--- src/rtl/hazard_ctrl_if.sv ---
// Pipeline-to-hazard-unit bundle: ID/EX/MEM hazard sources in,
// register enables / flush / bubble / status out.
// master: pipeline side (drives sources); slave: hazard_ctrl.
interface hazard_ctrl_if #(
    parameter int CNT_W = 32
);
    logic [4:0]       id_rs1;
    logic [4:0]       id_rs2;
    logic             id_uses_rs1;
    logic             id_uses_rs2;
    logic             ex_memRead;
    logic [4:0]       ex_RegAdd;
    logic             ex_branch_taken;
    logic             mem_req;
    logic             mem_ready;
    logic             pc_write;
    logic             ifid_write;
    logic             idex_write;
    logic             exmem_write;
    logic             ifid_flush;
    logic             idex_bubble;
    logic             memwb_bubble;
    logic             mem_err;
    logic [CNT_W-1:0] stall_cnt;

    modport master (
        output id_rs1, id_rs2, id_uses_rs1, id_uses_rs2,
        output ex_memRead, ex_RegAdd, ex_branch_taken,
        output mem_req, mem_ready,
        input  pc_write, ifid_write, idex_write, exmem_write,
        input  ifid_flush, idex_bubble, memwb_bubble,
        input  mem_err, stall_cnt
    );

    modport slave (
        input  id_rs1, id_rs2, id_uses_rs1, id_uses_rs2,
        input  ex_memRead, ex_RegAdd, ex_branch_taken,
        input  mem_req, mem_ready,
        output pc_write, ifid_write, idex_write, exmem_write,
        output ifid_flush, idex_bubble, memwb_bubble,
        output mem_err, stall_cnt
    );
endinterface

--- src/rtl/hazard_ctrl.sv ---
// Hazard/stall controller: load-use bubble, branch flush, memory freeze,
// memory-timeout flag and saturating stall counter.
// Ports: clk, rst (sync, active-high), hz (hazard_ctrl_if.slave bundle).
module hazard_ctrl #(
    parameter int TIMEOUT = 64,
    parameter int CNT_W   = 32
) (
    input  logic          clk,
    input  logic          rst,
    hazard_ctrl_if.slave  hz
);
    localparam int WAIT_W = $clog2(TIMEOUT);
    localparam logic [WAIT_W-1:0] WAIT_MAX = WAIT_W'(TIMEOUT - 1);

    typedef enum logic {
        RUN,
        MEM_WAIT
    } state_e;

    state_e            state_q, state_d;
    logic [WAIT_W-1:0] wait_cnt_q, wait_cnt_d;
    logic              mem_err_q, mem_err_d;
    logic [CNT_W-1:0]  stall_cnt_q, stall_cnt_d;

    logic freeze;
    logic rs1_hit;
    logic rs2_hit;
    logic load_use;
    logic pc_write;

    assign freeze  = hz.mem_req & ~hz.mem_ready;
    assign rs1_hit = hz.id_uses_rs1 & (hz.ex_RegAdd == hz.id_rs1);
    assign rs2_hit = hz.id_uses_rs2 & (hz.ex_RegAdd == hz.id_rs2);
    assign load_use = hz.ex_memRead & (hz.ex_RegAdd != 5'd0)
                    & (rs1_hit | rs2_hit);

    // Control outputs: reset > freeze > branch > load-use > default.
    always_comb begin
        pc_write        = 1'b1;
        hz.ifid_write   = 1'b1;
        hz.idex_write   = 1'b1;
        hz.exmem_write  = 1'b1;
        hz.ifid_flush   = 1'b0;
        hz.idex_bubble  = 1'b0;
        hz.memwb_bubble = 1'b0;
        if (rst) begin
            pc_write        = 1'b0;
            hz.ifid_write   = 1'b0;
            hz.idex_write   = 1'b0;
            hz.exmem_write  = 1'b0;
            hz.ifid_flush   = 1'b1;
            hz.idex_bubble  = 1'b1;
            hz.memwb_bubble = 1'b1;
        end else if (freeze) begin
            pc_write        = 1'b0;
            hz.ifid_write   = 1'b0;
            hz.idex_write   = 1'b0;
            hz.exmem_write  = 1'b0;
            hz.memwb_bubble = 1'b1;
        end else if (hz.ex_branch_taken) begin
            // Squashes the dependent instruction, so load-use is moot.
            hz.ifid_flush  = 1'b1;
            hz.idex_bubble = 1'b1;
        end else if (load_use) begin
            pc_write       = 1'b0;
            hz.ifid_write  = 1'b0;
            hz.idex_bubble = 1'b1;
        end
    end

    assign hz.pc_write  = pc_write;
    assign hz.mem_err   = mem_err_q;
    assign hz.stall_cnt = stall_cnt_q;

    always_comb begin
        state_d = state_q;
        unique case (state_q)
            RUN:      if (freeze) state_d = MEM_WAIT;
            MEM_WAIT: if (hz.mem_ready) state_d = RUN;
            default:  state_d = RUN;
        endcase
    end

    always_comb begin
        wait_cnt_d  = '0;
        mem_err_d   = mem_err_q;
        stall_cnt_d = stall_cnt_q;
        if (freeze) begin
            wait_cnt_d = (wait_cnt_q == WAIT_MAX) ? wait_cnt_q
                                                  : wait_cnt_q + 1'b1;
            // The freeze cycle that finds the counter full is the
            // TIMEOUT-th consecutive one.
            if (wait_cnt_q == WAIT_MAX) mem_err_d = 1'b1;
        end
        if (!pc_write && (stall_cnt_q != '1)) begin
            stall_cnt_d = stall_cnt_q + 1'b1;
        end
    end

    always_ff @(posedge clk) begin
        if (rst) begin
            state_q     <= RUN;
            wait_cnt_q  <= '0;
            mem_err_q   <= 1'b0;
            stall_cnt_q <= '0;
        end else begin
            state_q     <= state_d;
            wait_cnt_q  <= wait_cnt_d;
            mem_err_q   <= mem_err_d;
            stall_cnt_q <= stall_cnt_d;
        end
    end
endmodule

--- src/flat_wrapper.sv ---
// flat-port wrapper written by rule: the top's interface ports become plain ports
module hazard_ctrl_flat 
#(
    parameter int TIMEOUT = 64,
    parameter int CNT_W   = 32
)
  (clk, rst, hz_id_rs1, hz_id_rs2, hz_id_uses_rs1, hz_id_uses_rs2, hz_ex_memRead, hz_ex_RegAdd, hz_ex_branch_taken, hz_mem_req, hz_mem_ready, hz_pc_write, hz_ifid_write, hz_idex_write, hz_exmem_write, hz_ifid_flush, hz_idex_bubble, hz_memwb_bubble, hz_mem_err, hz_stall_cnt);
  hazard_ctrl_if #(.CNT_W(CNT_W)) hz_i ();
  input  logic clk;
  input  logic rst;
  input wire logic [$bits(hz_i.id_rs1)-1:0] hz_id_rs1;
  input wire logic [$bits(hz_i.id_rs2)-1:0] hz_id_rs2;
  input wire logic [$bits(hz_i.id_uses_rs1)-1:0] hz_id_uses_rs1;
  input wire logic [$bits(hz_i.id_uses_rs2)-1:0] hz_id_uses_rs2;
  input wire logic [$bits(hz_i.ex_memRead)-1:0] hz_ex_memRead;
  input wire logic [$bits(hz_i.ex_RegAdd)-1:0] hz_ex_RegAdd;
  input wire logic [$bits(hz_i.ex_branch_taken)-1:0] hz_ex_branch_taken;
  input wire logic [$bits(hz_i.mem_req)-1:0] hz_mem_req;
  input wire logic [$bits(hz_i.mem_ready)-1:0] hz_mem_ready;
  output wire logic [$bits(hz_i.pc_write)-1:0] hz_pc_write;
  output wire logic [$bits(hz_i.ifid_write)-1:0] hz_ifid_write;
  output wire logic [$bits(hz_i.idex_write)-1:0] hz_idex_write;
  output wire logic [$bits(hz_i.exmem_write)-1:0] hz_exmem_write;
  output wire logic [$bits(hz_i.ifid_flush)-1:0] hz_ifid_flush;
  output wire logic [$bits(hz_i.idex_bubble)-1:0] hz_idex_bubble;
  output wire logic [$bits(hz_i.memwb_bubble)-1:0] hz_memwb_bubble;
  output wire logic [$bits(hz_i.mem_err)-1:0] hz_mem_err;
  output wire logic [$bits(hz_i.stall_cnt)-1:0] hz_stall_cnt;
  assign hz_i.id_rs1 = hz_id_rs1;
  assign hz_i.id_rs2 = hz_id_rs2;
  assign hz_i.id_uses_rs1 = hz_id_uses_rs1;
  assign hz_i.id_uses_rs2 = hz_id_uses_rs2;
  assign hz_i.ex_memRead = hz_ex_memRead;
  assign hz_i.ex_RegAdd = hz_ex_RegAdd;
  assign hz_i.ex_branch_taken = hz_ex_branch_taken;
  assign hz_i.mem_req = hz_mem_req;
  assign hz_i.mem_ready = hz_mem_ready;
  assign hz_pc_write = hz_i.pc_write;
  assign hz_ifid_write = hz_i.ifid_write;
  assign hz_idex_write = hz_i.idex_write;
  assign hz_exmem_write = hz_i.exmem_write;
  assign hz_ifid_flush = hz_i.ifid_flush;
  assign hz_idex_bubble = hz_i.idex_bubble;
  assign hz_memwb_bubble = hz_i.memwb_bubble;
  assign hz_mem_err = hz_i.mem_err;
  assign hz_stall_cnt = hz_i.stall_cnt;
  hazard_ctrl #(.TIMEOUT(TIMEOUT), .CNT_W(CNT_W)) u_core (.clk(clk), .rst(rst), .hz(hz_i));
endmodule
--- config.mk ---
export PLATFORM = asap7
export DESIGN_NAME = hazard_ctrl_flat
export DESIGN_NICKNAME = d
export VERILOG_FILES = /design/src/rtl/hazard_ctrl_if.sv /design/src/rtl/hazard_ctrl.sv /design/src/flat_wrapper.sv
export SDC_FILE = /design/constraint.sdc
export NUM_CORES = 1
export LEC_CHECK = 0
export BUFFER_PORTS_ARGS = -buffer_cell BUFx3_ASAP7_75t_R
export CORE_ASPECT_RATIO = 1.4
export CORE_MARGIN = 2
export CORE_UTILIZATION = 50
export CORNER = TC
export CTS_CLUSTER_DIAMETER = 10
export DETAILED_ROUTE_END_ITERATION = 16
export PLACE_DENSITY = 0.76
export SYNTH_ARGS = -nofsm -noshare
export SYNTH_HDL_FRONTEND = slang
export SYNTH_SLANG_ARGS = --single-unit
--- constraint.sdc ---
# times in ps, capacitances in fF
create_clock -name clk -period 430 [get_ports clk]
set_clock_uncertainty 20 [all_clocks]
set_input_delay 21.5 -clock clk [delete_from_list [all_inputs] [get_ports clk]]
set_output_delay 21.5 -clock clk [all_outputs]
set_load 0.5 [all_outputs]
--- asap7_excerpts/config.mk ---
# Excerpt of asap7/config.mk
# A value set with ?= is a default, which the design's own settings replace.
export DONT_USE_CELLS          = *x1p*_ASAP7* *xp*_ASAP7*
export DONT_USE_CELLS          += SDF* ICG*
export PLACE_DENSITY ?= 0.60
export MIN_ROUTING_LAYER       ?= M2
export MIN_CLK_ROUTING_LAYER   ?= M4
export MAX_ROUTING_LAYER       ?= M7
--- asap7_excerpts/tech.lef ---
# Excerpt of asap7/lef/asap7_tech_1x_201209.lef
LAYER M2
  TYPE ROUTING ;
  DIRECTION HORIZONTAL ;
  WIDTH 0.018 ;
  PITCH 0.045 0.036 ;
END M2
LAYER M3
  TYPE ROUTING ;
  DIRECTION VERTICAL ;
  PITCH 0.036 ;
  WIDTH 0.018 ;
END M3
LAYER M4
  TYPE ROUTING ;
  DIRECTION HORIZONTAL ;
  PITCH 0.048 ;
  WIDTH 0.024 ;
END M4
LAYER M5
  TYPE ROUTING ;
  DIRECTION VERTICAL ;
  PITCH 0.048 ;
  WIDTH 0.024 ;
END M5
LAYER M6
  TYPE ROUTING ;
  DIRECTION HORIZONTAL ;
  PITCH 0.064 ;
  WIDTH 0.032 ;
END M6
LAYER M7
  TYPE ROUTING ;
  DIRECTION VERTICAL ;
  PITCH 0.064 ;
  WIDTH 0.032 ;
  TYPE ROUTING ;
  DIRECTION VERTICAL ;
END M7
# Excerpt of asap7/lef/asap7sc7p5t_28_R_1x_220121a.lef
SITE asap7sc7p5t
  CLASS CORE ;
  SIZE 0.054 BY 0.270 ;
END asap7sc7p5t
--- asap7_excerpts/setRC.tcl ---
# Excerpt of asap7/setRC.tcl
# kohm/um and fF/um, for estimates until the routed wires are extracted.
set_layer_rc -layer M2 -resistance 4.62311E-02 -capacitance 1.84542E-01
set_layer_rc -layer M3 -resistance 3.63251E-02 -capacitance 1.53955E-01
set_layer_rc -layer M4 -resistance 2.03083E-02 -capacitance 1.89434E-01
set_layer_rc -layer M5 -resistance 1.93005E-02 -capacitance 1.71593E-01
set_layer_rc -layer M6 -resistance 1.18619E-02 -capacitance 1.76146E-01
set_layer_rc -layer M7 -resistance 1.25311E-02 -capacitance 1.47030E-01
set_wire_rc -signal -resistance 3.23151E-02 -capacitance 1.73323E-01
set_wire_rc -clock -resistance 5.13971E-02 -capacitance 1.44549E-01
--- asap7_excerpts/cells.lib ---
/* Excerpt of the cell library that the flow read, with its values unchanged. Cells: for some kinds
   of gate, the type with the most total area after synthesis of the first run. It also covers part
   of the worst setup path after synthesis of the first run. Some of that path's arcs have their
   delay table, in full. The other tables are samples, cut to their first index points. Units and
   nominal conditions, the same in each file, are given once. Everything else is left out. */
/* asap7/lib/NLDM/asap7sc7p5t_INVBUF_RVT_TT_nldm_220122.lib.gz */
library (asap7sc7p5t_INVBUF_RVT_TT_nldm_211120) {
  delay_model : table_lookup;
  capacitive_load_unit (1,ff);
  leakage_power_unit : "1pW";
  time_unit : "1ps";
  voltage_unit : "1V";
  input_threshold_pct_fall : 50;
  input_threshold_pct_rise : 50;
  nom_temperature : 25;
  nom_voltage : 0.7;
  output_threshold_pct_fall : 50;
  output_threshold_pct_rise : 50;
  slew_lower_threshold_pct_fall : 10;
  slew_lower_threshold_pct_rise : 10;
  slew_upper_threshold_pct_fall : 90;
  slew_upper_threshold_pct_rise : 90;
  operating_conditions (PVT_0P7V_25C) {
    process : 1;
    temperature : 25;
    voltage : 0.7;
  }
  cell (INVx1_ASAP7_75t_R) {
    area : 0.04374;
    leakage_power () {
      value : 51.1588;
    }
    pin (Y) {
      direction : output;
      function : "!A";
    }
    pin (A) {
      direction : input;
      capacitance : 0.619928;
    }
  }
}
/* asap7/lib/NLDM/asap7sc7p5t_SEQ_RVT_TT_nldm_220123.lib */
library (asap7sc7p5t_SEQ_RVT_TT_nldm_220123) {
  lu_table_template (delay_template_7x7) {
    variable_1 : input_net_transition;
    variable_2 : total_output_net_capacitance;
  }
  power_lut_template (passive_power_template_7x1) {
    variable_1 : input_transition_time;
  }
  cell (DFFHQNx1_ASAP7_75t_R) {
    area : 0.2916;
    leakage_power () {
      value : 229.737;
    }
    pin (QN) {
      direction : output;
      function : "IQN";
      timing () {
        related_pin : "CLK";
        timing_sense : non_unate;
        timing_type : rising_edge;
        cell_fall (delay_template_7x7) {
          index_1 ("5, 10, 20, 40, 80, 160, 320");
          index_2 ("0.72, 1.44, 2.88, 5.76, 11.52, 23.04, 46.08");
          values ( \
            "45.3965, 50.6291, 58.9449, 71.3712, 92.0028, 130.155, 205.035", \
            "47.1353, 52.3665, 60.6831, 73.1098, 93.7363, 131.906, 206.78", \
            "50.4067, 55.6394, 63.9543, 76.3841, 97.0178, 135.181, 210.049", \
            "56.0443, 61.2689, 69.5821, 82.014, 102.663, 140.816, 215.688", \
            "63.7522, 69.0054, 77.3232, 89.7627, 110.403, 148.556, 223.446", \
            "74.2208, 79.4393, 87.7537, 100.194, 120.85, 159.017, 233.905", \
            "88.24, 93.4425, 101.744, 114.199, 134.848, 173.039, 247.907" \
          );
        }
      }
    }
    pin (CLK) {
      direction : input;
      capacitance : 0.474736;
      internal_power () {
        when : "(!D * !QN)";
        fall_power (passive_power_template_7x1) {
          index_1 ("5, 10");
          values ( \
            "0.573837, 0.570405" \
          );
        }
      }
    }
    pin (D) {
      direction : input;
      capacitance : 0.558822;
    }
    ff (IQN,IQNN) {
      clocked_on : "CLK";
      next_state : "!D";
    }
  }
}
/* asap7/lib/NLDM/asap7sc7p5t_SIMPLE_RVT_TT_nldm_211120.lib.gz */
library (asap7sc7p5t_SIMPLE_RVT_TT_nldm_211120) {
  lu_table_template (delay_template_7x7_x1) {
    variable_1 : input_net_transition;
    variable_2 : total_output_net_capacitance;
  }
  cell (NAND2x1_ASAP7_75t_R) {
    area : 0.08748;
    pin (Y) {
      direction : output;
      function : "(!A) + (!B)";
      timing () {
        related_pin : "B";
        timing_sense : negative_unate;
        timing_type : combinational;
        cell_rise (delay_template_7x7_x1) {
          index_1 ("5, 10, 20, 40, 80, 160, 320");
          index_2 ("0.72, 1.44, 2.88, 5.76, 11.52, 23.04, 46.08");
          values ( \
            "8.419, 11.4826, 17.3441, 28.825, 51.5979, 97.0323, 187.847", \
            "10.162, 13.1686, 19.0423, 30.5922, 53.3917, 98.8044, 189.635", \
            "13.3084, 16.7799, 22.6515, 34.1504, 57.0868, 102.469, 193.251", \
            "17.7759, 22.5123, 29.8862, 41.8162, 64.6018, 110.272, 200.694", \
            "24.1527, 30.6965, 40.686, 55.8825, 79.3889, 124.63, 215.237", \
            "33.4962, 42.2914, 56.0224, 77.1194, 108.249, 155.287, 246.146", \
            "47.5216, 58.9688, 78.0247, 106.629, 149.89, 212.137, 307.112" \
          );
        }
      }
    }
    pin (A) {
      direction : input;
      capacitance : 0.990183;
    }
    pin (B) {
      direction : input;
      capacitance : 0.990331;
    }
  }
  cell (OR3x1_ASAP7_75t_R) {
    area : 0.08748;
    leakage_power () {
      value : 98.7865;
    }
    pin (Y) {
      direction : output;
      function : "(A) + (B) + (C)";
    }
    pin (A) {
      direction : input;
      capacitance : 0.591509;
    }
    pin (B) {
      direction : input;
      capacitance : 0.553062;
    }
    pin (C) {
      direction : input;
      capacitance : 0.553348;
    }
  }
  cell (XNOR2x2_ASAP7_75t_R) {
    area : 0.16038;
    leakage_power () {
      value : 236.537;
    }
    pin (Y) {
      direction : output;
      function : "(A * B) + (!A * !B)";
    }
    pin (A) {
      direction : input;
      capacitance : 0.972655;
    }
    pin (B) {
      direction : input;
      capacitance : 0.940348;
    }
  }
}
======== Yosys cells after proc, flatten, opt, wreduce, memory -nomap -nowiden ========
Cells that the tools add are included.
operators by class
  $add $sub $neg .......................... 2
  equality and inequality tests ........... 4
  muxes and demuxes ....................... 15
  bitwise logic cells ..................... 8
  reductions and logical operators ........ 5
operator list
  kind                                                             count
  32-bit by 1-bit adder with 32-bit output, second input constant  1
  32-bit inequality test, second input constant                    1
  1-bit 2-to-1 mux                                                 15
  5-bit equality test                                              2
  6-bit by 1-bit adder with 6-bit output, second input constant    1
  6-bit equality test, second input constant                       1
  1-bit AND                                                        5
  5-bit nonzero test                                               1
  1-bit inverter                                                   2
  2-bit AND reduction                                              1
  2-bit OR reduction                                               1
  1-bit logical AND                                                1
  1-bit logical NOT                                                1
  1-bit bitwise OR                                                 1
storage, ports and cells
  register bits after elaboration ......... 39
  bits of input ports ..................... 23
  output and inout port bits .............. 40
  logic and storage cells ................. 37

======== Logic depth before layout (Yosys ltp) ========
Gate-level depths: netlist of the first run.
  word-level depth ........................ 10
  gate-level depth with buffers ........... 8
  mapped depth without buffers ............ 7

======== Worst setup path before layout of the first run ========
OpenSTA, ideal clock, no wires.
  path type ............................... reg-to-reg
  from .................................... register u_core.stall_cnt_q[20] (netlist: u_core.hz.stall_cnt[20])
  to ...................................... register u_core.stall_cnt_q[30] (netlist: u_core.hz.stall_cnt[30])
  arrival ................................. 292.8 ps
  required time ........................... 389.5 ps
  slack ................................... 96.6 ps
  cell stages (with the launch flop) ...... 7
  path buffers ............................ 0
  path through ............................ DFFHQNx1 -> OR4x1 -> OR3x2 -> OR3x1 -> OR4x1 -> OR4x1 -> NAND2x1
on the way
  cells in the longest elaborated chain, start to end .. 2
ends and longest elaborated chain
  element                                                                           RTL line            text
  start: declaration                                                                hazard_ctrl.sv:23   logic [CNT_W-1:0] stall_cnt_q, stall_cnt_d;
  start signal: assignment                                                          hazard_ctrl.sv:110  stall_cnt_q <= stall_cnt_d;
  branches (longest 2 deep; another with 32-bit by 1-bit adder with 32-bit output)  -
Parallel ways; which one is timed is not known.
A chain may end at the register's enable or synchronous reset.

======== Worst setup path in the final report of the first run ========
  from .................................... register u_core.stall_cnt_q[19] (netlist: u_core.hz.stall_cnt[19])
  to ...................................... register u_core.stall_cnt_q[12] (netlist: u_core.hz.stall_cnt[12])
on the way
  cells in the longest elaborated chain, start to end .. 2
ends and longest elaborated chain
  element                 RTL line           text
  32-bit inequality test  hazard_ctrl.sv:95  if (!pc_write && (stall_cnt_q != '1)) begin
  1-bit logical AND       hazard_ctrl.sv:95
Every way passes these cells.

======== The excerpt's cells in the synthesized netlist of the first run ========
instances and area
  library cell      count  area (sq um)
  DFFHQNx1          39     11.372
  OR3x1             21     1.837
  INVx1             40     1.750
  XNOR2x2           10     1.604
  NAND2x1           7      0.612
  other types (26)  153    16.315
  total             270    33.490

======== Worst setup path after synthesis of the first run, arc by arc ========
OpenSTA, ideal clock, no wires.
launch
  path type ............................... reg-to-reg
  launch clock arrival .................... 0.0 ps
arcs
  library cell  timing arc  edges       input slew (ps)  fanout  output load (fF)  arc delay (ps)  output arrival (ps)
  DFFHQNx1      CLK->QN     rise->fall  0.0              6       4.26              63.1            63.1
  OR4x1         B->Y        fall->fall  43.6             4       2.67              52.6            115.7
  OR3x2         B->Y        fall->fall  27.7             5       3.48              45.2            160.9
  OR3x1         C->Y        fall->fall  21.7             2       1.12              33.5            194.4
  OR4x1         D->Y        fall->fall  15.1             3       2.04              45.4            239.8
  OR4x1         D->Y        fall->fall  23.3             1       0.99              41.6            281.5
  NAND2x1       B->Y        fall->rise  16.0             1       0.56              11.3            292.8
end of the path
  arrival ................................. 292.8 ps
  required time ........................... 389.5 ps
  slack ................................... 96.7 ps

==> results of run 1 <==
-- layout make-up --
class	instances	area (um^2)	area share
Tap cell	70	2.04	0.0497
Sequential cell	39	11.4	0.277
Inverter	41	1.81	0.0440
Multi-Input combinational cell	174	19.1	0.464
Clock buffer	7	0.685	0.0167
Timing Repair Buffer	70	6.02	0.147
Clock inverter	1	0.0729	0.00177
-- flip-flops by register name, indices dropped and copies added (netlist names) --
signal / flops
u_core.wait_cnt_q: 6
u_core.hz.mem_err: 1
u_core.hz.stall_cnt: 32
-- metrics by stage --
stage	instances	setup WS [ps]	utilization	hold WS [ps]	area (um^2)
after floorplan	270	96.7	-	25.1	33.5
after global placement	387	64.4	0.614	36.1	39.8
after detailed placement	387	60.0	0.614	36.3	39.8
after CTS	402	56.5	0.634	4.98	41.1
after global routing	402	44.6	0.634	4.72	41.1
final	402	52.2	0.634	6.16	41.1
-- final timing paths --
check	from	endpoint	slack (ps)	cells after the start
hold / removal	hz_mem_req	u_core.wait_cnt_q[1]	6	4
setup reg to reg	u_core.hz.stall_cnt[19]	u_core.hz.stall_cnt[12]	52	6
setup / recovery	u_core.hz.stall_cnt[19]	u_core.hz.stall_cnt[12]	52	6
hold reg to reg	u_core.hz.stall_cnt[25]	u_core.hz.stall_cnt[25]	37	1
-- cell families (layout without fill, tap and decap cells) --
group / after synthesis / in the layout / synth area share
and+or+nand+nor: 94 / 94 / 0.272
AOI/OAI and AO/OA: 69 / 69 / 0.245
buffers and inverters: 57 / 119 / 0.0910
DFF: 39 / 39 / 0.340
xor gates and xnor gates: 11 / 11 / 0.0527
-- synth_stat cells, drive strengths merged --
library cell	n
AO21	17
AO32	1
OAI21	9
AND2	4
AND5	4
DFFHQN	39
OR3	22
XOR2	1
OA21	15
OR5	4
NAND2	7
INV	41
AND4	5
XNOR2	10
AOI211	5
OA31	2
OR4	12
BUF	16
OR2	4
AO31	1
NOR3	3
OA211	12
AOI21	4
NOR2	12
AND3	17
AOI221	3
-- metal layers --
layer	global-route usage	share of wire	vias to the layer above
M7	0	0	-
M6	0	0	0
M5	0.0174	0.028	0
M4	0.0364	0.12	29
M3	0.128	0.50	151
M2	0.112	0.35	1416
M1	-	-	1070
-- worst min-delay path: cells and delay by family --
family | cells | cell delay [ps]
AND/OR/NAND/NOR | 2 | 44
buffers and inverters | 2 | 33
-- power breakdown --
group          internal, mW  switching, mW  leakage [nW]
Combinational        0.0140         0.0118          29.3
Clock                0.0267         0.0373         0.861
Sequential            0.107       0.000891          8.55
==> metrics, run 1 <==
critical-path cell list=OR4x1, OR3x2, NOR3x1, AND2x2, OR5x1, OA211x2; grt total ovfl=0; peak supply drop=0.00107 V; largest net degree at the start of global routing=37; Setup crit end kind=flop; WP data arrival=401 ps; Top delay family on crit path=simple AND/OR/NAND/NOR gates; Chip Width=approximately 11 um; share of cells above drive strength 1=0.398; Critical Path Max Stage Delay=about 78 ps; Post-DRT Antenna Nets=0; Final setup violation count=0; total design power=0.198 mW; Routed Wire Length=760 um; critical path class=flop to flop; CTS Buf Count=5; Hold Crit Class=input port to flop; clk root buf=BUFx2; dpl hpwl=approximately 590 um; Buf+Inv Stages, Crit Path=0; Yosys top cell by area=DFFHQNx1; M2 Routed Length=~270 um; Nets=354; TritonCTS clock tree=done; Yosys top cell area share=0.340; vias in the first global route=2552; Cells after Synth=270; DR WL/cell=around 1.9 um; FMAX=2650 MHz; post-CTS setup repair buffer count=0; Sink Count=39; # IOs=63; floorplan core area=64.8 um^2; PD cells=between 4000 and 5000 nW/um^2; final worst path period share=0.879; P&R area growth vs syn=22.6%; syn_area_per_cell=0.124 um^2; Resize count post-CTS=0; crit path time final=378 ps; M4 wire len=88 um; Post-Syn Area=33.5 um^2; Max FO, Critical Path=12; total track usage=0.0605; RePlAce Congestion=around 0.56; post-synthesis sequential area ratio=0.340; DR iter-0 viols=75; Clock Latency Late Sink=56 ps; status=finished clean; vias post-DR=2666; leak pwr=~39 nW; setup TNS=0 ps; Synth cell types=31; wire length on M3=382 um; Seq cells post-synth=39; Port Buf Inserts=between 60 and 70; final hold vios=0; number of max-cap violations=0; first-pass detailed-route iteration total=2; RSZ-0062 raised after global routing=false; Die Area=149 um^2; row count=35; filler instances=371; n_diodes=0; drc violations=0; Pins Over Slew Limit=0; Starting Density=0.517; Die Ht=13.7 um; number of H-tree levels=2; worst slew pin tran=approximately 160 ps; top cells by area, synth=DFFHQNx1 (34%), OR3x1 (5.5%), INVx1 (5.2%); Worst Setup Start Kind=flop; first-pass GRT wire length=1.21 mm; Slew Limit Headroom=0.515; slowest cell on the critical path=DFFHQNx1; Vias/cell=6.63; clock buffer depth=2; hold buffers post-CTS=7; Synth Warn #=1; syn nets=~300; commonest non-fill, non-tap cell in the layout=BUFx3; Critical Path RT=454 ps; clock slew at the register clock pins of the worst setup and hold paths=a little over 40 ps; commonest cells after routing, fill and taps aside=BUFx3 (63), INVx1 (40), DFFHQNx1 (39)
Power figures use the tool's default switching activity.
==> inputs of run 2 (changes only) <==
ABC_AREA = 1   (was default)
CORE_ASPECT_RATIO = default   (was 1.4)
PLACE_DENSITY = 0.74   (was 0.76)
==> run 2 against run 1 <==
Register-to-register slack improved by 22 ps. Highest routed layer unchanged. Critical path depth is 2 higher. Largest power group unchanged. Count of clock-buffer cells in the layout increased by 1. Synthesized cell count rose by 30%. Non-clock buffer count is the same. Worst setup slack improved by 22 ps. Utilization is 2.8 points lower. Die area is 21% higher. Wire length increased by 8.7%. Synthesized area is 34% higher. Combinational power up 31%. Critical path type unchanged. Clock power increased by 22%.
==> metrics, run 2 <==
status=finished clean; max reg flops=32 (unchanged); top-count cell post-synth=INVx1; grt total ovfl=0 (unchanged); clock buffer depth=2 (unchanged); Die Ht=13.5 um (-1.6%); top cells by area, synth=DFFHQNx1 (25%), AOI21x1 (11%), XOR2x2 (10%); number of max-cap violations=0 (unchanged); post-CTS setup repair buffer count=0 (unchanged); syn_area_per_cell=0.128 um^2 (+3.2%); final worst path period share=0.828 (-0.0509); Nets=435 (+23%); placed insts=470 (+21%); Placement Setup Slack=82.6 ps (+22.6 ps); slowest cell on the critical path=DFFHQNx1; Post-synth top cells=INVx1 (45), AOI21x1 (42), DFFHQNx1 (39); Buf+Inv Stages, Crit Path=1 (+1); Sink Count=39 (unchanged); Final Non-Filler Cells=481 (+20%); drc violations=0 (unchanged); Die Area=181 um^2 (+21%); Post-synth ARST share=0 (unchanged); Starting Density=0.520 (+0.00285); CTS Buf Count=5 (unchanged); PD cells=4210 nW/um^2 (-13%); Yosys top cell by area=DFFHQNx1; most common flop cell mapped by yosys=DFFHQNx1; filler instances=489 (+32%); n_diodes=0 (unchanged); Routed Wire Length=826 um (+8.7%); Clock Latency Late Sink=55 ps (about the same); setup TNS=0 ps (unchanged); Max FO, Critical Path=31 (+19); Pins Over Slew Limit=0 (unchanged); vias in the first global route=2970 (+16%); Resize count post-CTS=0 (unchanged); Post-Syn Area=44.8 um^2 (+34%); clock slew at the register clock pins of the worst setup and hold paths=37 ps (-4 ps); WHS=4.96 ps (-1.20 ps); Post-DRT Antenna Nets=0 (unchanged); commonest cells after routing, fill and taps aside=BUFx3 (66), INVx1 (45), AOI21x1 (42); Critical Path RT=460 ps (+6 ps); leak pwr=50.1 nW (+30%); vias post-DR=2934 (+10%); hold buffers post-CTS=3 (-4); critical path class=flop to flop; first-pass GRT wire length=1.38 mm (+14%); share of cells above drive strength 1=0.404 (+0.00677); Top delay family on crit path=simple AND/OR/NAND/NOR gates; dpl hpwl=669 um (+14%); # IOs=63 (unchanged); Critical Path Max Stage Delay=78 ps (about the same); Synth cell types=29 (-6.5%); final hold vios=0 (unchanged); RSZ-0062 raised after global routing=false; FMAX=2810 MHz (+6.1%); Yosys top cell area share=0.254 (-0.0858); Setup crit end kind=flop; largest net degree at the start of global routing=35 (-5.4%); WP data arrival=386 ps (-15 ps); crit path time final=356 ps (-21.9 ps); worst setup margin=74.1 ps (+21.9 ps); post-synthesis sequential area ratio=0.254 (-0.0858); DR iter-0 viols=54 (-28%); syn nets=373 (+27%); row count=34 (-2.9%); TritonCTS clock tree=done; Chip Width=13.5 um (+23%); commonest non-fill, non-tap cell in the layout=BUFx3; critical-path cell list=NOR2x2, NAND3x2, NOR3x2, NAND3x2, NOR2x2, BUFx3, OAI21x1, AOI21x1; Vias/cell=6.10 (-8.0%); Port Buf Inserts=62 (unchanged); Cells after Synth=350 (+30%); DR WL/cell=1.72 um (-9.2%); Seq cells post-synth=39 (unchanged); Synth Warn #=1 (unchanged); Hold Crit Class=input port to flop; first-pass detailed-route iteration total=2 (unchanged); number of H-tree levels=2 (unchanged); clk root buf=BUFx2; RePlAce Congestion=0.547 (-2.8%); Worst Setup Start Kind=flop; floorplan core area=86.3 um^2 (+33%); worst slew pin tran=143 ps (-12.4 ps); peak supply drop=0.00168 V (+58%); P&R area growth vs syn=16.6%; Slew Limit Headroom=0.554 (+0.0388); total track usage=0.0576 (-0.00291); Final setup violation count=0 (unchanged); total design power=0.220 mW (+11%)
==> run 2: path summary, 6_finish.rpt <==
path,from,endpoint,slack [ps],cells after the start
max,u_core.hz.stall_cnt[0],u_core.hz.stall_cnt[19],74,8
min,rst,u_core.hz.mem_err,5,5
max reg2reg,u_core.hz.stall_cnt[0],u_core.hz.stall_cnt[19],74,8
min reg2reg,u_core.hz.mem_err,u_core.hz.mem_err,43,2
==> run 2: metrics by stage <==
stage,utilization,cell area [um^2]
4_1_cts,0.606,52.3
2_1_floorplan,-,44.8
3_3_place_gp,0.592,51.1
5_1_grt,0.606,52.3
3_5_place_dp,0.592,51.1
6_report,0.606,52.3
==> run 2: kinds of logic (layout without fill, tap and decap cells) <==
family	count (synthesis)	in the layout	share of synthesized area
compound gates	90	90	0.229
xor+xnor	28	28	0.100
buf+inv	66	129	0.0930
flops	39	39	0.254
simple gates	127	127	0.324
==> run 2: area by class of cell <==
type	count	area, um^2	share of cell area
multi-input cells	245	29.3	0.560
flip-flops and latches	39	11.4	0.218
repair buffers	70	6.14	0.117
inverters	51	2.51	0.0480
well taps	68	1.98	0.0379
clock buffers	8	0.977	0.0187
==> run 2: tightest hold or removal path, cell delays in order <==
cell and delay, ps:
BUFx2 14, BUFx3 16, BUFx2 16, INVx1 10, AO32x1 21
==> run 2: power by group <==
| part | leakage (nW) | total (mW) | switching, mW | internal (mW) |
|---|---|---|---|---|
| Clock | 1.26 | 0.0778 | 0.0369 | 0.0410 |
| Sequential | 8.54 | 0.109 | 0.00126 | 0.107 |
| Combinational | 40.3 | 0.0338 | 0.0198 | 0.0139 |
| Total | 50.1 | 0.220 | 0.0580 | 0.162 |
==> run 2: metal layers <==
metal / GRT usage / vias up / wire length, um
M4: 0.0360 / 26 / 104
M3: 0.117 / 138 / 399
M6: 0 / 0 / 0
M1: - / 1228 / -
M2: 0.113 / 1542 / 300
M7: 0 / - / 0
M5: 0.0143 / 0 / 22
==> inputs of run 3 (changes only) <==
PLACE_DENSITY = 0.77   (was 0.74)
clock period = 300 ps   (was 430 ps; I/O delays follow)
==> run 3 against run 2 <==
Worst setup slack got worse by 76 ps. Largest cell class unchanged. Highest routed layer unchanged. Via count rose by 9.9%. First-iteration DRC count fell by 50%. Design area rose by 10%. Die area did not move. Critical path type unchanged. Flip-flop and latch count did not move. Clock power rose by 19%. The flow now finishes with violations (negative setup slack). Sequential power rose by 42%. Utilization rose by 6.3 points. Global-route usage rose by 0.55 points.
==> metrics, run 3 (synthesis results as in run 2) <==
vias in the first global route=3253 (+9.5%); Starting Density=0.520 (unchanged); clk root buf=BUFx2; Pins Over Slew Limit=0 (unchanged); FMAX=3320 MHz (+18%); worst setup margin=-1.61 ps (-75.7 ps); M4 wire len=116 um (+12%); RePlAce Congestion=0.551 (+0.71%); M2 Track Usage GR=0.125 (+0.0122); number of max-cap violations=0 (unchanged); total track usage=0.0632 (+0.00554); PD cells=5320 nW/um^2 (+26%); Die Area=181 um^2 (unchanged); leak pwr=61.4 nW (+22%); RSZ-0062 raised after global routing=true; P&R area growth vs syn=28.7%; critical path class=flop to flop; worst reg2reg startpoint=u_core.hz.stall_cnt[6]; Final setup violation count=6 (+6); first-pass GRT wire length=1.51 mm (+9.7%); M2 Routed Length=326 um (+8.7%); vias post-DR=3223 (+9.9%); # IOs=63 (unchanged); Routed Wire Length=906 um (+9.7%); Sink Count=39 (unchanged); placed insts=505 (+7.4%); n_diodes=0 (unchanged); status=finished with violations; clock slew at the register clock pins of the worst setup and hold paths=38 ps (about the same); number of H-tree levels=2 (unchanged); max reg flops=32 (unchanged); wire length on M3=445 um (+12%); grt total ovfl=0 (unchanged); commonest cells after routing, fill and taps aside=BUFx3 (106), INVx1 (45), AOI21x1 (42); CTS Buf Count=5 (unchanged); Max FO, Critical Path=5 (-84%); Final Non-Filler Cells=532 (+11%); clock buffer depth=2 (unchanged); crit path from=u_core.hz.stall_cnt[6]; Vias/cell=6.06 (-0.68%); share of cells above drive strength 1=0.476 (+0.0719); Chip Width=13.5 um (unchanged); row count=34 (unchanged); first-pass detailed-route iteration total=4 (+2); Slew Limit Headroom=0.564 (+0.0106); peak supply drop=0.00223 V (+32%); commonest non-fill, non-tap cell in the layout=BUFx3; hold path start=rst; WP data arrival=321 ps (-65 ps); dpl hpwl=706 um (+5.6%); final hold vios=0 (unchanged); grt M4 use=0.0417 (+0.00568); Clock Latency Late Sink=55 ps (about the same); DR iter-0 viols=27 (-50%); largest net degree at the start of global routing=32 (-8.6%); crit path time final=302 ps (-54.3 ps); drc violations=0 (unchanged); Port Buf Inserts=62 (unchanged); worst slew pin tran=139 ps (-3.40 ps); floorplan core area=86.3 um^2 (unchanged); Setup crit end kind=flop; WHS=1.65 ps (-3.31 ps); Die Ht=13.5 um (unchanged); Post-DRT Antenna Nets=0 (unchanged); Design Area, Final=57.7 um^2 (+10%); Hold Crit Class=input port to flop; busiest grt layer=M3; GRT M3 Usage=0.128 (+0.0115); Nets=486 (+12%); Critical Path RT=319 ps (-141 ps); final worst path period share=1.01 (+0.178); Worst Setup Start Kind=flop; failing checks=negative setup slack; dpl cell area=54.4 um^2 (+6.6%); DR WL/cell=1.70 um (-0.83%); TritonCTS clock tree=done
[run 3: changes by cell type in the layout (fill, tap and decap cells not counted), moves of 2 or more]
cell,change
BUFx12f,+3
BUFx2,+2
BUFx3,+40
BUFx6f,+5
INVx3,+2
[run 3: worst max-delay path, cell delays in order, from the launching register on]
cell	delay, ps
DFFHQNx1	68
NOR2x2	21
AND2x4	25
INVx3	8
NOR3x2	17
NAND3x2	19
NOR2x2	14
AOI21x1	19
BUFx6f	24
BUFx6f	25
NAND2x2	10
AOI21x1	13
[run 3: worst paths after layout]
| check | end | cells after the start | slack, ps |
|---|---|---|---|
| max reg2reg | u_core.hz.stall_cnt[29] | 11 | -2 |
| max | u_core.hz.stall_cnt[29] | 11 | -2 |
| min reg2reg | u_core.hz.mem_err | 2 | 43 |
| min | u_core.hz.mem_err | 5 | 2 |
[run 3: per-stage QoR]
stage / setup WS [ps] / power (mW) / setup TNS [ps] / utilization
5_1_grt: -12.3 / 0.315 / -290 / 0.669
3_3_place_gp: 0.543 / 0.213 / 0 / 0.631
4_1_cts: -1.26 / 0.306 / -6.88 / 0.660
6_report: -1.61 / 0.307 / -4.70 / 0.669
3_5_place_dp: -2.54 / 0.214 / -5.45 / 0.631
2_1_floorplan: -40.4 / 0.199 / -1152 / -
[run 3: cell type report]
| cell class | count | area, um^2 |
|---|---|---|
| Tap cell | 68 | 1.98 |
| Sequential cell | 39 | 11.4 |
| Clock inverter | 1 | 0.0729 |
| Clock buffer | 7 | 0.685 |
| Multi-Input combinational cell | 245 | 29.5 |
| Timing Repair Buffer | 121 | 11.5 |
| Fill cell | 465 | 28.6 |
| Inverter | 51 | 2.52 |
[run 3: timing repair]
item / in CTS / in global routing
hold buffers: 5 / 0
endpoints found under the setup margin: 31 / 31
endpoints found under the hold margin: 8 / 0
pin swaps: 5 / 9
gates cloned: 3 / 0
setup buffers: 7 / 4
resized for setup: 11 / 7
[run 3: per-layer routing]
layer	vias up	share of wire
M7	-	0
M1	1330	-
M4	26	0.13
M5	0	0.020
M2	1717	0.36
M6	0	0
M3	150	0.49
[run 3: power by group]
part	switching, mW	total (mW)	internal [mW]
clock network	0.0538	0.0922	0.0383
logic	0.0313	0.0595	0.0282
registers	0.00132	0.155	0.154
total	0.0864	0.307	0.220
